===== src/rtl/load_store_unit_pkg.sv =====
// Shared definitions for the load/store unit: funct3 codes, memory write
// size codes, FSM state type and access-size helpers.
package lsu_pkg;

  // RV32I load/store width codes
  localparam logic [2:0] F3_B  = 3'b000;
  localparam logic [2:0] F3_H  = 3'b001;
  localparam logic [2:0] F3_W  = 3'b010;
  localparam logic [2:0] F3_BU = 3'b100;
  localparam logic [2:0] F3_HU = 3'b101;

  // Size-coded write strobe understood by the data memory
  localparam logic [1:0] MEM_WR_NONE = 2'd0;
  localparam logic [1:0] MEM_WR_BYTE = 2'd1;
  localparam logic [1:0] MEM_WR_HALF = 2'd2;
  localparam logic [1:0] MEM_WR_WORD = 2'd3;

  typedef enum logic [2:0] {
    IDLE,
    LD_WAIT,
    LD_CAP,
    ST_WRITE,
    RESP
  } state_t;

  // Number of bytes touched by a (legal) funct3; the sign bit is ignored.
  function automatic logic [2:0] access_bytes(input logic [2:0] funct3);
    case (funct3[1:0])
      2'b00:   access_bytes = 3'd1;
      2'b01:   access_bytes = 3'd2;
      default: access_bytes = 3'd4;
    endcase
  endfunction

  // Write strobe code for a legal store funct3.
  function automatic logic [1:0] store_size(input logic [2:0] funct3);
    case (funct3[1:0])
      2'b00:   store_size = MEM_WR_BYTE;
      2'b01:   store_size = MEM_WR_HALF;
      default: store_size = MEM_WR_WORD;
    endcase
  endfunction

endpackage


===== src/rtl/load_store_unit_if.sv =====
// Request/response channels between the execute stage (master) and the
// load/store unit (slave).
interface load_store_unit_if;
  logic        req_valid;
  logic        req_ready;
  logic        req_store;
  logic [2:0]  req_funct3;
  logic [31:0] req_addr;
  logic [31:0] req_wdata;
  logic [4:0]  req_rd;
  logic        resp_valid;
  logic        resp_ready;
  logic [31:0] resp_data;
  logic [4:0]  resp_rd;
  logic        resp_err;

  modport master (
    output req_valid, req_store, req_funct3, req_addr, req_wdata, req_rd,
    output resp_ready,
    input  req_ready, resp_valid, resp_data, resp_rd, resp_err
  );

  modport slave (
    input  req_valid, req_store, req_funct3, req_addr, req_wdata, req_rd,
    input  resp_ready,
    output req_ready, resp_valid, resp_data, resp_rd, resp_err
  );
endinterface


===== src/rtl/load_store_unit_load_extend.sv =====
// Byte/half selection and sign/zero extension of a raw memory word whose
// byte 0 is the addressed byte.
module load_extend
  import lsu_pkg::*;
(
  input  logic [2:0]  funct3,
  input  logic [31:0] raw,
  output logic [31:0] data
);

  // Pick the low byte/half and extend according to funct3
  always_comb begin
    data = raw;
    case (funct3)
      F3_B:    data = {{24{raw[7]}}, raw[7:0]};
      F3_H:    data = {{16{raw[15]}}, raw[15:0]};
      F3_BU:   data = {24'd0, raw[7:0]};
      F3_HU:   data = {16'd0, raw[15:0]};
      default: data = raw;
    endcase
  end

endmodule


===== src/rtl/load_store_unit.sv =====
// Load/store unit: one outstanding access, registered memory controls,
// one-cycle memory read latency, extended load results on a valid/ready
// response channel. Illegal funct3 and out-of-bounds accesses are answered
// immediately with an error and never reach the memory.
module load_store_unit
  import lsu_pkg::*;
#(
  parameter int unsigned MEM_SIZE     = 1024,
  parameter bit          CHECK_BOUNDS = 1'b1
) (
  input  logic                clk,
  input  logic                rst,
  load_store_unit_if.slave    lsu,
  output logic [31:0]         mem_rd_addr,
  input  logic [31:0]         mem_rd_data,
  output logic [1:0]          mem_wr,
  output logic [31:0]         mem_wr_addr,
  output logic [31:0]         mem_wr_data
);

  state_t      state_reg;
  logic [2:0]  funct3_reg;
  logic        resp_valid_reg;
  logic [31:0] resp_data_reg;
  logic [4:0]  resp_rd_reg;
  logic        resp_err_reg;
  logic [31:0] mem_rd_addr_reg;
  logic [1:0]  mem_wr_reg;
  logic [31:0] mem_wr_addr_reg;
  logic [31:0] mem_wr_data_reg;

  logic        funct3_ok;
  logic [32:0] last_byte;
  logic        out_of_bounds;
  logic        req_err;
  logic [31:0] ext_data;

  // Legality of the incoming request: funct3 decode plus 33-bit bounds check
  always_comb begin
    funct3_ok = 1'b0;
    case (lsu.req_funct3)
      F3_B, F3_H, F3_W: funct3_ok = 1'b1;
      F3_BU, F3_HU:     funct3_ok = !lsu.req_store;
      default:          funct3_ok = 1'b0;
    endcase
    last_byte     = {1'b0, lsu.req_addr} + 33'(access_bytes(lsu.req_funct3)) - 33'd1;
    out_of_bounds = CHECK_BOUNDS && (last_byte >= 33'(MEM_SIZE));
    req_err       = !funct3_ok || out_of_bounds;
  end

  load_extend u_load_extend (
    .funct3 (funct3_reg),
    .raw    (mem_rd_data),
    .data   (ext_data)
  );

  // Main FSM; every output is a register updated here
  always_ff @(posedge clk) begin
    if (rst) begin
      state_reg       <= IDLE;
      funct3_reg      <= F3_B;
      resp_valid_reg  <= 1'b0;
      resp_data_reg   <= 32'd0;
      resp_rd_reg     <= 5'd0;
      resp_err_reg    <= 1'b0;
      mem_rd_addr_reg <= 32'd0;
      mem_wr_reg      <= MEM_WR_NONE;
      mem_wr_addr_reg <= 32'd0;
      mem_wr_data_reg <= 32'd0;
    end else begin
      case (state_reg)
        IDLE: begin
          if (lsu.req_valid) begin
            resp_rd_reg <= lsu.req_rd;
            funct3_reg  <= lsu.req_funct3;
            if (req_err) begin
              // No memory access; answer straight away
              resp_valid_reg <= 1'b1;
              resp_err_reg   <= 1'b1;
              resp_data_reg  <= 32'd0;
              state_reg      <= RESP;
            end else if (lsu.req_store) begin
              mem_wr_reg      <= store_size(lsu.req_funct3);
              mem_wr_addr_reg <= lsu.req_addr;
              mem_wr_data_reg <= lsu.req_wdata;
              state_reg       <= ST_WRITE;
            end else begin
              mem_rd_addr_reg <= lsu.req_addr;
              state_reg       <= LD_WAIT;
            end
          end
        end
        LD_WAIT: state_reg <= LD_CAP;
        LD_CAP: begin
          resp_data_reg  <= ext_data;
          resp_err_reg   <= 1'b0;
          resp_valid_reg <= 1'b1;
          state_reg      <= RESP;
        end
        ST_WRITE: begin
          // Strobe lasts exactly one cycle; address/data keep their values
          mem_wr_reg     <= MEM_WR_NONE;
          resp_data_reg  <= 32'd0;
          resp_err_reg   <= 1'b0;
          resp_valid_reg <= 1'b1;
          state_reg      <= RESP;
        end
        RESP: begin
          if (lsu.resp_ready) begin
            resp_valid_reg <= 1'b0;
            state_reg      <= IDLE;
          end
        end
        default: state_reg <= IDLE;
      endcase
    end
  end

  assign lsu.req_ready  = (state_reg == IDLE);
  assign lsu.resp_valid = resp_valid_reg;
  assign lsu.resp_data  = resp_data_reg;
  assign lsu.resp_rd    = resp_rd_reg;
  assign lsu.resp_err   = resp_err_reg;
  assign mem_rd_addr    = mem_rd_addr_reg;
  assign mem_wr         = mem_wr_reg;
  assign mem_wr_addr    = mem_wr_addr_reg;
  assign mem_wr_data    = mem_wr_data_reg;

endmodule


===== src/flat_wrapper.sv =====
// flat-port wrapper written by rule: the top's interface ports become plain ports
module load_store_unit_flat import lsu_pkg::*;
#(
  parameter int unsigned MEM_SIZE     = 1024,
  parameter bit          CHECK_BOUNDS = 1'b1
)
  (clk, rst, mem_rd_addr, mem_rd_data, mem_wr, mem_wr_addr, mem_wr_data, lsu_req_valid, lsu_req_store, lsu_req_funct3, lsu_req_addr, lsu_req_wdata, lsu_req_rd, lsu_resp_ready, lsu_req_ready, lsu_resp_valid, lsu_resp_data, lsu_resp_rd, lsu_resp_err);
  load_store_unit_if lsu_i ();
  input  logic clk;
  input  logic rst;
  output logic [31:0] mem_rd_addr;
  input  logic [31:0] mem_rd_data;
  output logic [1:0] mem_wr;
  output logic [31:0] mem_wr_addr;
  output logic [31:0] mem_wr_data;
  input wire logic [$bits(lsu_i.req_valid)-1:0] lsu_req_valid;
  input wire logic [$bits(lsu_i.req_store)-1:0] lsu_req_store;
  input wire logic [$bits(lsu_i.req_funct3)-1:0] lsu_req_funct3;
  input wire logic [$bits(lsu_i.req_addr)-1:0] lsu_req_addr;
  input wire logic [$bits(lsu_i.req_wdata)-1:0] lsu_req_wdata;
  input wire logic [$bits(lsu_i.req_rd)-1:0] lsu_req_rd;
  input wire logic [$bits(lsu_i.resp_ready)-1:0] lsu_resp_ready;
  output wire logic [$bits(lsu_i.req_ready)-1:0] lsu_req_ready;
  output wire logic [$bits(lsu_i.resp_valid)-1:0] lsu_resp_valid;
  output wire logic [$bits(lsu_i.resp_data)-1:0] lsu_resp_data;
  output wire logic [$bits(lsu_i.resp_rd)-1:0] lsu_resp_rd;
  output wire logic [$bits(lsu_i.resp_err)-1:0] lsu_resp_err;
  assign lsu_i.req_valid = lsu_req_valid;
  assign lsu_i.req_store = lsu_req_store;
  assign lsu_i.req_funct3 = lsu_req_funct3;
  assign lsu_i.req_addr = lsu_req_addr;
  assign lsu_i.req_wdata = lsu_req_wdata;
  assign lsu_i.req_rd = lsu_req_rd;
  assign lsu_i.resp_ready = lsu_resp_ready;
  assign lsu_req_ready = lsu_i.req_ready;
  assign lsu_resp_valid = lsu_i.resp_valid;
  assign lsu_resp_data = lsu_i.resp_data;
  assign lsu_resp_rd = lsu_i.resp_rd;
  assign lsu_resp_err = lsu_i.resp_err;
  load_store_unit #(.MEM_SIZE(MEM_SIZE), .CHECK_BOUNDS(CHECK_BOUNDS)) u_core (.clk(clk), .rst(rst), .lsu(lsu_i), .mem_rd_addr(mem_rd_addr), .mem_rd_data(mem_rd_data), .mem_wr(mem_wr), .mem_wr_addr(mem_wr_addr), .mem_wr_data(mem_wr_data));
endmodule

===== config.mk =====
export PLATFORM = asap7
export DESIGN_NAME = load_store_unit_flat
export DESIGN_NICKNAME = d
export VERILOG_FILES = /design/src/rtl/load_store_unit_pkg.sv /design/src/rtl/load_store_unit_if.sv /design/src/rtl/load_store_unit_load_extend.sv /design/src/rtl/load_store_unit.sv /design/src/flat_wrapper.sv
export SDC_FILE = /design/constraint.sdc
export NUM_CORES = 1
export LEC_CHECK = 0
export BUFFER_PORTS_ARGS = -buffer_cell BUFx2_ASAP7_75t_R
export CORE_ASPECT_RATIO = 1.1
export CORE_MARGIN = 1
export CORE_UTILIZATION = 40
export CORNER = WC
export DETAILED_ROUTE_END_ITERATION = 16
export HOLD_SLACK_MARGIN = 2.0
export PLACE_DENSITY = 0.66
export SLEW_MARGIN = 10
export SYNTH_ARGS = -nofsm -noshare
export SYNTH_HDL_FRONTEND = slang
export SYNTH_SLANG_ARGS = --single-unit

===== constraint.sdc =====
# times in ps, capacitances in fF
create_clock -name clk -period 650 [get_ports clk]
set_clock_uncertainty 5 [all_clocks]
set_input_delay 65 -clock clk [delete_from_list [all_inputs] [get_ports clk]]
set_output_delay 65 -clock clk [all_outputs]
set_load 10 [all_outputs]

==> reports/results.tsv, run 1 <==
stage	metric	value	unit
run_status	status	finished, final reports clean	
flow_run	max cap viols	0	
synthesis	register bit total from synthesis	143	
clock_network	CTS Buf Count	17	
layout	Filler cells	1730	
detailed_routing	initial DRC count	248	
setup_path	worst r2r src	u_core.funct3_reg[0]$_SDFFE_PP0P_	
global_route	GRT Total Usage	9.740	%
detailed_routing	Antenna Nets Post-Route	0	
synthesis	largest family of logic cells by synthesized area	simple AND/OR/NAND/NOR gates	
setup_path	Critical Path Source	lsu_req_funct3[1]	
timing	RSZ-0062 raised after global routing	no	
detailed_routing	first drt pass iteration count	6	
setup_path	Slowest Stage Delay on Critical Path	82	ps
power	Peak VDD IR	0.002104	V
timing	max-slew violations	0	
clock_network	# clock sinks	143	
setup_path	Crit path buffers/inverters	2	
timing	Tcrit/Tclk final	94.79	%
synthesis	Synth cell types	39	
min_path	HP Class	input port to flop	
clock_network	Worst-path clk slew	25	ps
layout	Antenna Cells	0	
layout	Final Instance Area	169.6	µm²
synthesis	cell area after synthesis	136.2	µm²
clock_network	root buf cell	BUFx4	
detailed_routing	Routed WL per cell	2.169	µm
synthesis	Mapped Avg Cell Area	0.1217	µm²
synthesis	post-synthesis compound-gate area fraction	23.75	%
synthesis	asr flop ratio synth	0	%
setup_path	Worst Path Max Fanout	45	
synthesis	yosys warns	1	
global_route	pin count of the biggest net entering global routing	90	
detailed_routing	DR vias	11100	
detailed_routing	Residual DRC	0	
clock_network	maximum root-to-sink buffer count	2	
clock_network	CTS tree	done	
timing	Slew @ Worst Pin	264.8	ps
synthesis	xor and xnor area share after synthesis	4.711	%
timing	crit path time final	616.1	ps
timing	Hold Vio Cnt, Final	0	
synthesis	dominant synthesized flop cell	DFFHQNx1	
global_route	number of global-route vias before repair	10430	
placement	Cell Area, Placed	160.9	µm²
detailed_routing	wire length on M2	1.339	mm
floorplan	Die Height	21.35	µm
layout	most frequent cells in the layout	BUFx2 (367), INVx1 (169), DFFHQNx1 (143)	
floorplan	Ports	247	
timing	max_slew headroom	17.26	%
floorplan	Initial Util	40.48	%
clock_network	CTS resizes	0	
detailed_routing	M4 Wirelength	305	µm
timing	setup ws final	33.87	ps
floorplan	die area	418.3	µm²
synthesis	post-synthesis instance total	1119	
setup_path	most frequent CP cell	AO21x1	
floorplan	core area	336.4	µm²
clock_network	htree depth	4	
power	Leakage Power	2256	nW
detailed_routing	top layer in use	M5	
layout	NumNets Final	1543	
min_path	Hold Path Origin	mem_rd_data[14]	
layout	area grow syn2layout	24.51	%
layout	share of layout cells above drive strength 1	47.96	%
synthesis	simple logic cell fraction of the synthesized area	28.20	%
timing	Setup-failing EPs final	0	
synthesis	Synth Net Count	1228	
setup_path	slowest CP cell	AO222x2	
power	pwr dens	3180	nW/µm²
placement	GPL Wtd Cong	0.5788	
timing	achievable clock frequency	1623	MHz
clock_network	CTS Hold Buffers Added	25	
detailed_routing	wire length on M3	1.668	mm
setup_path	worst path cell trace	BUFx2 > AO21x1 > AO221x1 > AO222x2 > AO21x1 > AO32x1 > AND2x2 > OR5x1 > OR4x1 > BUFx6f > AO21x2	
setup_path	CP Class	input port to flop	
setup_path	required time of the worst setup path	751	ps
clock_network	Clock Latency Late Sink	122	ps
clock_network	Post-CTS Setup Inserts	0	
setup_path	Data arrival, critical path	717	ps
placement	# port buffers	246	
placement	worst slack at placement	-62.70	ps
setup_path	CP Capture Type	flop	
detailed_routing	drt total wl	3.447	mm
setup_path	Startpoint Class	input port	
layout	most common cell after layout, fill and taps aside	BUFx2	
detailed_routing	via/cell ratio	6.986	
synthesis	adder-cell share of the synthesized area	0	%
placement	post-detail-place hpwl	2.585	mm
synthesis	sequential share of the synthesized area	30.62	%
setup_path	CP delay by family, top	compound AO/OA/AOI/OAI gates	
global_route	total grt overflow	0	
floorplan	row count	71	
floorplan	Chip Width	19.59	µm
global_route	global-route wire length before repair	5.275	mm
==> final cells by class <==
class / instances / area (µm²) / share of cell area [%]
flip-flops and latches: 143 / 41.70 / 24.59
clock buffers: 23 / 5.118 / 3.018
repair buffers: 416 / 32.19 / 18.99
well taps: 142 / 4.141 / 2.442
inverters: 170 / 7.480 / 4.411
clock inverters: 9 / 1.400 / 0.8255
multi-input cells: 686 / 77.52 / 45.72
==> metrics by stage <==
stage | instances | TNS (ps) | hold WS (ps) | utilization [%] | power, mW
final | 1589 | 0 | 8.371 | 50.40 | 0.5392
after global routing | 1589 | 0 | 2.012 | 50.40 | 0.5521
after CTS | 1585 | 0 | 2.078 | 50.31 | 0.5414
after detailed placement | 1528 | -6351 | 73.81 | 47.83 | 0.3136
after global placement | 1528 | -5902 | 74.39 | 47.83 | 0.3132
after floorplan | 1119 | -1590 | 72.15 | - | 0.2886
==> worst reg2reg max path, stage delays in order (launching register included) <==
cell and delay (ps):
DFFHQNx1 89, INVx1 81, AO21x1 47, AND3x1 110, AO21x1 55, AND2x2 31
AO31x2 36
==> Yosys cell counts, drive strengths merged, types with 5 or more instances <==
cell / instances / area [µm²]
INV: 170 / 7.436
DFFHQN: 143 / 41.70
BUF: 120 / 9.885
NOR2: 115 / 10.06
AO21: 90 / 8.456
AND2: 74 / 6.474
AND5: 57 / 6.648
AND3: 42 / 3.674
OR4: 30 / 3.062
AO31: 27 / 6.299
OA211: 25 / 2.916
XNOR2: 24 / 3.849
NAND2: 21 / 1.837
AOI21: 20 / 2.333
OAI21: 19 / 2.216
AO32: 16 / 1.866
XOR2: 16 / 2.566
AND4: 13 / 1.327
OA21: 13 / 1.327
NOR3: 11 / 1.764
OR5: 11 / 1.283
OR2: 10 / 0.8748
AO221: 7 / 1.035
AOI211: 7 / 1.225
NAND3: 6 / 0.9623
OAI22: 5 / 0.7290
OR3: 5 / 0.4374
==> report_power, final <==
part           internal [mW]  switching, mW  total [mW]  leakage (nW)
Sequential             0.207       0.000937       0.208           361
Clock                  0.138         0.0922       0.230           124
Combinational         0.0476         0.0517       0.101          1770
Total                  0.392          0.145       0.539          2260
==> cell families (layout without fill, tap and decap cells) <==
group / count (synthesis) / in the layout
xor+xnor: 40 / 40
simple gates: 395 / 395
flops: 143 / 143
compound gates: 251 / 251
buf+inv: 290 / 618
==> layer usage <==
metal / global-route usage, % / up-vias
M1: - / 4450
M2: 22.32 / 5884
M3: 19.86 / 627
M4: 2.274 / 139
M5: 2.848 / 0
M6: 0 / 0
M7: 0 / -
==> final timing paths <==
path,endpoint,slack (ps),cells past startpoint
worst max register to register,u_core.lsu.resp_data[18]$_SDFFE_PP0P_,175,6
worst max-delay path,u_core.mem_wr_addr[3]$_SDFFE_PP0P_,34,11
worst min-delay path,u_core.lsu.resp_data[14]$_SDFFE_PP0P_,8,5
worst min register to register,u_core.mem_rd_addr[13]$_SDFFE_PP0P_,74,1
(Power assumes the default switching activity.)
==> run 2, diff against run 1 <==
--- a/config.mk
+++ b/config.mk
@@ -8,11 +8,11 @@
 export BUFFER_PORTS_ARGS = -buffer_cell BUFx2_ASAP7_75t_R
 export CORE_ASPECT_RATIO = 1.1
 export CORE_MARGIN = 1
-export CORE_UTILIZATION = 40
+export CORE_UTILIZATION = 50
 export CORNER = WC
 export DETAILED_ROUTE_END_ITERATION = 16
 export HOLD_SLACK_MARGIN = 2.0
-export PLACE_DENSITY = 0.66
+export PLACE_DENSITY = 0.79
 export SLEW_MARGIN = 10
 export SYNTH_ARGS = -nofsm -noshare
 export SYNTH_HDL_FRONTEND = slang
==> reports/results.tsv, run 2 (synthesized netlist as in run 1, its figures left out) <==
stage	metric	value	unit
setup_path	Startpoint Class	input port	
detailed_routing	DR vias	11410	
global_route	pin count of the biggest net entering global routing	90	
min_path	HP Class	input port to flop	
timing	Setup-failing EPs final	0	
layout	most frequent cells in the layout	BUFx2 (401), INVx1 (169), DFFHQNx1 (143)	
layout	area grow syn2layout	24.88	%
floorplan	Chip Width	17.74	µm
timing	Hold Vio Cnt, Final	0	
setup_path	most frequent CP cell	OR4x1	
detailed_routing	Routed WL per cell	2.149	µm
clock_network	htree depth	4	
floorplan	Ports	247	
layout	Final Instance Area	170.1	µm²
setup_path	CP Capture Type	flop	
floorplan	Die Height	19.31	µm
clock_network	root buf cell	BUFx4	
layout	share of layout cells above drive strength 1	48.88	%
floorplan	die area	342.4	µm²
global_route	total grt overflow	0	
min_path	worst hold stages	4	
floorplan	core area	266.4	µm²
clock_network	Post-CTS Setup Inserts	0	
floorplan	Initial Util	51.12	%
detailed_routing	initial DRC count	264	
placement	Placed Cells	1537	
setup_path	Worst Path Max Fanout	21	
global_route	global-route wire length before repair	5.333	mm
setup_path	CP Class	input port to flop	
global_route	GRT Total Usage	11.91	%
layout	NumNets Final	1570	
power	Leakage Power	2274	nW
timing	Slew @ Worst Pin	268.7	ps
floorplan	row count	63	
placement	post-detail-place hpwl	2.601	mm
clock_network	maximum root-to-sink buffer count	2	
setup_path	worst path cell trace	BUFx2 > BUFx3 > OR4x1 > OA21x2 > AND2x2 > OR4x1 > AO22x1 > OR5x1 > OR5x1 > OR4x1 > BUFx3 > AND3x1	
run_status	status	finished, final reports clean	
power	pwr dens	3086	nW/µm²
timing	max_slew headroom	16.04	%
setup_path	Data arrival, critical path	702	ps
power	Peak VDD IR	0.002089	V
detailed_routing	Residual DRC	0	
placement	GPL Wtd Cong	0.5889	
flow_run	max cap viols	0	
setup_path	reg2reg path depth	6	
detailed_routing	drt total wl	3.437	mm
placement	# port buffers	246	
layout	Filler cells	1327	
timing	achievable clock frequency	1663	MHz
clock_network	Worst-path clk slew	24	ps
setup_path	slowest CP cell	OR4x1	
placement	Cell Area, Placed	162.2	µm²
timing	RSZ-0062 raised after global routing	no	
layout	Final Non-Filler Cells	1599	
detailed_routing	Antenna Nets Post-Route	0	
detailed_routing	first drt pass iteration count	4	
clock_network	Clock Latency Late Sink	127	ps
layout	Antenna Cells	0	
global_route	number of global-route vias before repair	10790	
clock_network	CTS tree	done	
clock_network	CTS Buf Count	17	
clock_network	# clock sinks	143	
layout	most common cell after layout, fill and taps aside	BUFx2	
timing	Tcrit/Tclk final	92.51	%
timing	max-slew violations	0	
setup_path	required time of the worst setup path	750	ps
setup_path	Slowest Stage Delay on Critical Path	73	ps
timing	crit path time final	601.3	ps
detailed_routing	via/cell ratio	7.133	
-- run 2: routing by layer --
metal | global-route usage (%) | wire, µm | part of all wire, % | vias to the layer above
M1 | - | - | - | 4503
M2 | 24.56 | 1162 | 34 | 5989
M3 | 25.88 | 1785 | 52 | 752
M4 | 3.192 | 323 | 9.4 | 159
M5 | 4.037 | 164 | 4.8 | 2
M6 | 0 | 0 | 0 | 0
M7 | 0 | 0 | 0 | -
-- run 2: repair_timing --
| item | in CTS | in global routing |
|---|---|---|
| hold buffers | 24 | 7 |
| hold endpoints to repair | 16 | 7 |
| gates resized for setup | 0 | 0 |
-- run 2: critical path, delay by kind of cell --
| kind | cells | cell delay, ps |
|---|---|---|
| AND/OR/NAND/NOR | 7 | 402 |
| AO/OA/AOI/OAI | 2 | 90 |
| buffers and inverters | 3 | 136 |
-- run 2: power by group --
group	internal [mW]	switching [mW]	leakage, nW
Clock	0.133	0.0803	114
Sequential	0.207	0.000916	361
Combinational	0.0493	0.0522	1800
Total	0.389	0.133	2270
-- run 2: stage by stage --
step / setup WS (ps) / util [%] / total power, mW / setup TNS [ps] / hold slack, ps
floorplan: -30.74 / - / 0.2886 / -1590 / 72.15
global placement: -54.77 / 60.88 / 0.3142 / -6409 / 74.72
detailed placement: -59.85 / 60.88 / 0.3151 / -7074 / 74.99
CTS: 60.69 / 63.65 / 0.5246 / 0 / 2.746
global route: 39.01 / 63.84 / 0.5370 / 0 / 2.470
finish: 48.68 / 63.84 / 0.5247 / 0 / 6.527
-- run 2: path summary, 6_finish.rpt --
check,start,end,slack (ps)
worst max-delay path,lsu_req_addr[8],u_core.mem_wr_addr[28]$_SDFFE_PP0P_,49
worst min-delay path,lsu_resp_ready,u_core.state_reg[2]$_SDFFE_PP0P_,7
worst max register to register,u_core.funct3_reg[0]$_SDFFE_PP0P_,u_core.lsu.resp_data[22]$_SDFFE_PP0P_,169
worst min register to register,u_core.mem_rd_addr[11]$_SDFFE_PP0P_,u_core.mem_rd_addr[11]$_SDFFE_PP0P_,76
-- run 2: cell type report --
class | count | area (µm²) | area share [%]
multi-input combinational | 686 | 77.52 | 45.58
sequential | 143 | 41.70 | 24.52
timing repair buffer | 443 | 34.07 | 20.04
inverter | 170 | 7.465 | 4.390
clock buffer | 26 | 5.190 | 3.052
tap | 126 | 3.674 | 2.160
clock inverter | 5 | 0.4374 | 0.2572
==> run 3, diff against run 2 <==
==> constraint.sdc (replaced) <==
# times in ps, capacitances in fF
create_clock -name clk -period 650 [get_ports clk]
set_clock_uncertainty 5 [all_clocks]
set_input_delay 130 -clock clk [delete_from_list [all_inputs] [get_ports clk]]
set_output_delay 130 -clock clk [all_outputs]
set_load 10 [all_outputs]
==> reports/results.tsv, run 3 (synthesized netlist as in run 1, its figures left out) <==
stage	metric	value	unit
setup_path	CP Capture Type	flop	
power	Leakage Power	2269	nW
layout	share of layout cells above drive strength 1	48.13	%
placement	GPL Wtd Cong	0.5589	
layout	Finished Core Util	63.33	%
floorplan	Die Height	19.31	µm
global_route	global-route wire length before repair	5.114	mm
timing	max_slew headroom	17.86	%
detailed_routing	via/cell ratio	7.062	
global_route	number of global-route vias before repair	10430	
clock_network	root buf cell	BUFx4	
clock_network	Clock Latency Late Sink	123	ps
timing	Hold Vio Cnt, Final	0	
global_route	GRT Total Usage	11.35	%
clock_network	CTS tree	done	
floorplan	core area	266.4	µm²
layout	NumNets Final	1541	
detailed_routing	Residual DRC	0	
layout	most frequent cells in the layout	BUFx2 (360), INVx1 (169), DFFHQNx1 (143)	
setup_path	slowest CP cell	OR5x1	
global_route	total grt overflow	0	
layout	Antenna Cells	0	
detailed_routing	Antenna Nets Post-Route	0	
clock_network	maximum root-to-sink buffer count	2	
power	pwr dens	3184	nW/µm²
flow_run	max cap viols	0	
layout	most common cell after layout, fill and taps aside	BUFx2	
clock_network	htree depth	4	
floorplan	die area	342.4	µm²
timing	Slew @ Worst Pin	262.8	ps
floorplan	Ports	247	
placement	post-detail-place hpwl	2.537	mm
timing	setup ws final	-6.809	ps
timing	achievable clock frequency	1523	MHz
detailed_routing	initial DRC count	250	
floorplan	Chip Width	17.74	µm
setup_path	Startpoint Class	input port	
setup_path	required time of the worst setup path	750	ps
floorplan	row count	63	
timing	RSZ-0062 raised after global routing	yes	
timing	max-slew violations	0	
clock_network	CTS Buf Count	17	
placement	# port buffers	246	
setup_path	Slowest Stage Delay on Critical Path	80	ps
power	Peak VDD IR	0.001965	V
detailed_routing	DR vias	11090	
timing	crit path time final	656.8	ps
timing	Setup-failing EPs final	40	
clock_network	CTS Hold Buffers Added	0	
detailed_routing	Routed WL per cell	2.062	µm
clock_network	Worst-path clk slew	24	ps
min_path	HP Class	input port to flop	
detailed_routing	first drt pass iteration count	4	
run_status	failing checks	negative setup slack	
setup_path	most frequent CP cell	OR4x1	
layout	area grow syn2layout	23.88	%
setup_path	CP Class	input port to flop	
global_route	pin count of the biggest net entering global routing	77	
timing	Tcrit/Tclk final	101.0	%
power	total power	0.5371	mW
setup_path	setup slack, reg-to-reg	175	ps
setup_path	Data arrival, critical path	757	ps
run_status	status	finished with violations	
clock_network	# clock sinks	143	
detailed_routing	drt total wl	3.237	mm
clock_network	Post-CTS Setup Inserts	0	
setup_path	worst path cell trace	BUFx2 > AND4x2 > AO32x1 > AND5x1 > OA21x2 > NOR3x1 > OR4x1 > OR5x1 > OR4x1 > BUFx6f > AO21x2	
floorplan	Initial Util	51.12	%
setup_path	Worst Path Max Fanout	26	
==> run 3: final cells by class <==
type | count | area [µm²]
tap | 126 | 3.674
timing repair buffer | 414 | 32.16
clock buffer | 24 | 5.424
sequential | 143 | 41.70
inverter | 170 | 7.465
multi-input combinational | 686 | 77.58
fill | 1350 | 97.69
clock inverter | 7 | 0.6853
==> run 3: layer usage <==
metal  share of wire [%]  wire length, µm  GRT usage (%)
M7                     0                0              0
M3                    50             1622          23.97
M4                   9.4              304          2.437
M5                   5.1              164          3.834
M2                    35             1145          24.77
M6                     0                0              0
==> run 3: timing repair <==
item / in CTS / in global routing
pin swaps: 1 / 0
endpoints found under the setup margin: 45 / 91
gates cloned: 0 / 0
resized for setup: 2 / 9
==> run 3: through the flow <==
| step | hold slack (ps) | setup WS (ps) | area, µm² | setup TNS, ps | std cells |
|---|---|---|---|---|---|
| 2_1_floorplan | 72.06 | -95.74 | 138.2 | -9316 | 1119 |
| 3_3_place_gp | 74.61 | -119.5 | 162.4 | -14553 | 1539 |
| 3_5_place_dp | 74.14 | -125.4 | 162.4 | -15185 | 1539 |
| 4_1_cts | 27.33 | -1.912 | 168.5 | -11.43 | 1570 |
| 5_1_grt | 21.90 | -9.329 | 168.7 | -285.4 | 1570 |
| 6_report | 31.04 | -6.809 | 168.7 | -145.4 | 1570 |
==> run 3: final timing paths <==
path,from,end,cells past startpoint
hold / removal,mem_rd_data[4],u_core.lsu.resp_data[4]$_SDFFE_PP0P_,2
setup reg to reg,u_core.state_reg[2]$_SDFFE_PP0P_,u_core.mem_wr_addr[5]$_SDFFE_PP0P_,4
hold reg to reg,u_core.mem_rd_addr[22]$_SDFFE_PP0P_,u_core.mem_rd_addr[22]$_SDFFE_PP0P_,1
setup / recovery,lsu_req_addr[11],u_core.mem_wr_data[5]$_SDFFE_PP0P_,11
==> run 3: worst max-delay path, delay by kind of cell <==
| family | cells | cell delay (ps) |
|---|---|---|
| AO/OA/AOI/OAI | 3 | 154 |
| buffers and inverters | 2 | 87 |
| AND/OR/NAND/NOR | 6 | 375 |
==> run 3: report_power, final <==
part           switching [mW]  internal, mW  total, mW
registers            0.000892         0.207      0.208
clock network          0.0845         0.144      0.228
logic                  0.0511        0.0479      0.101
total                   0.136         0.398      0.537
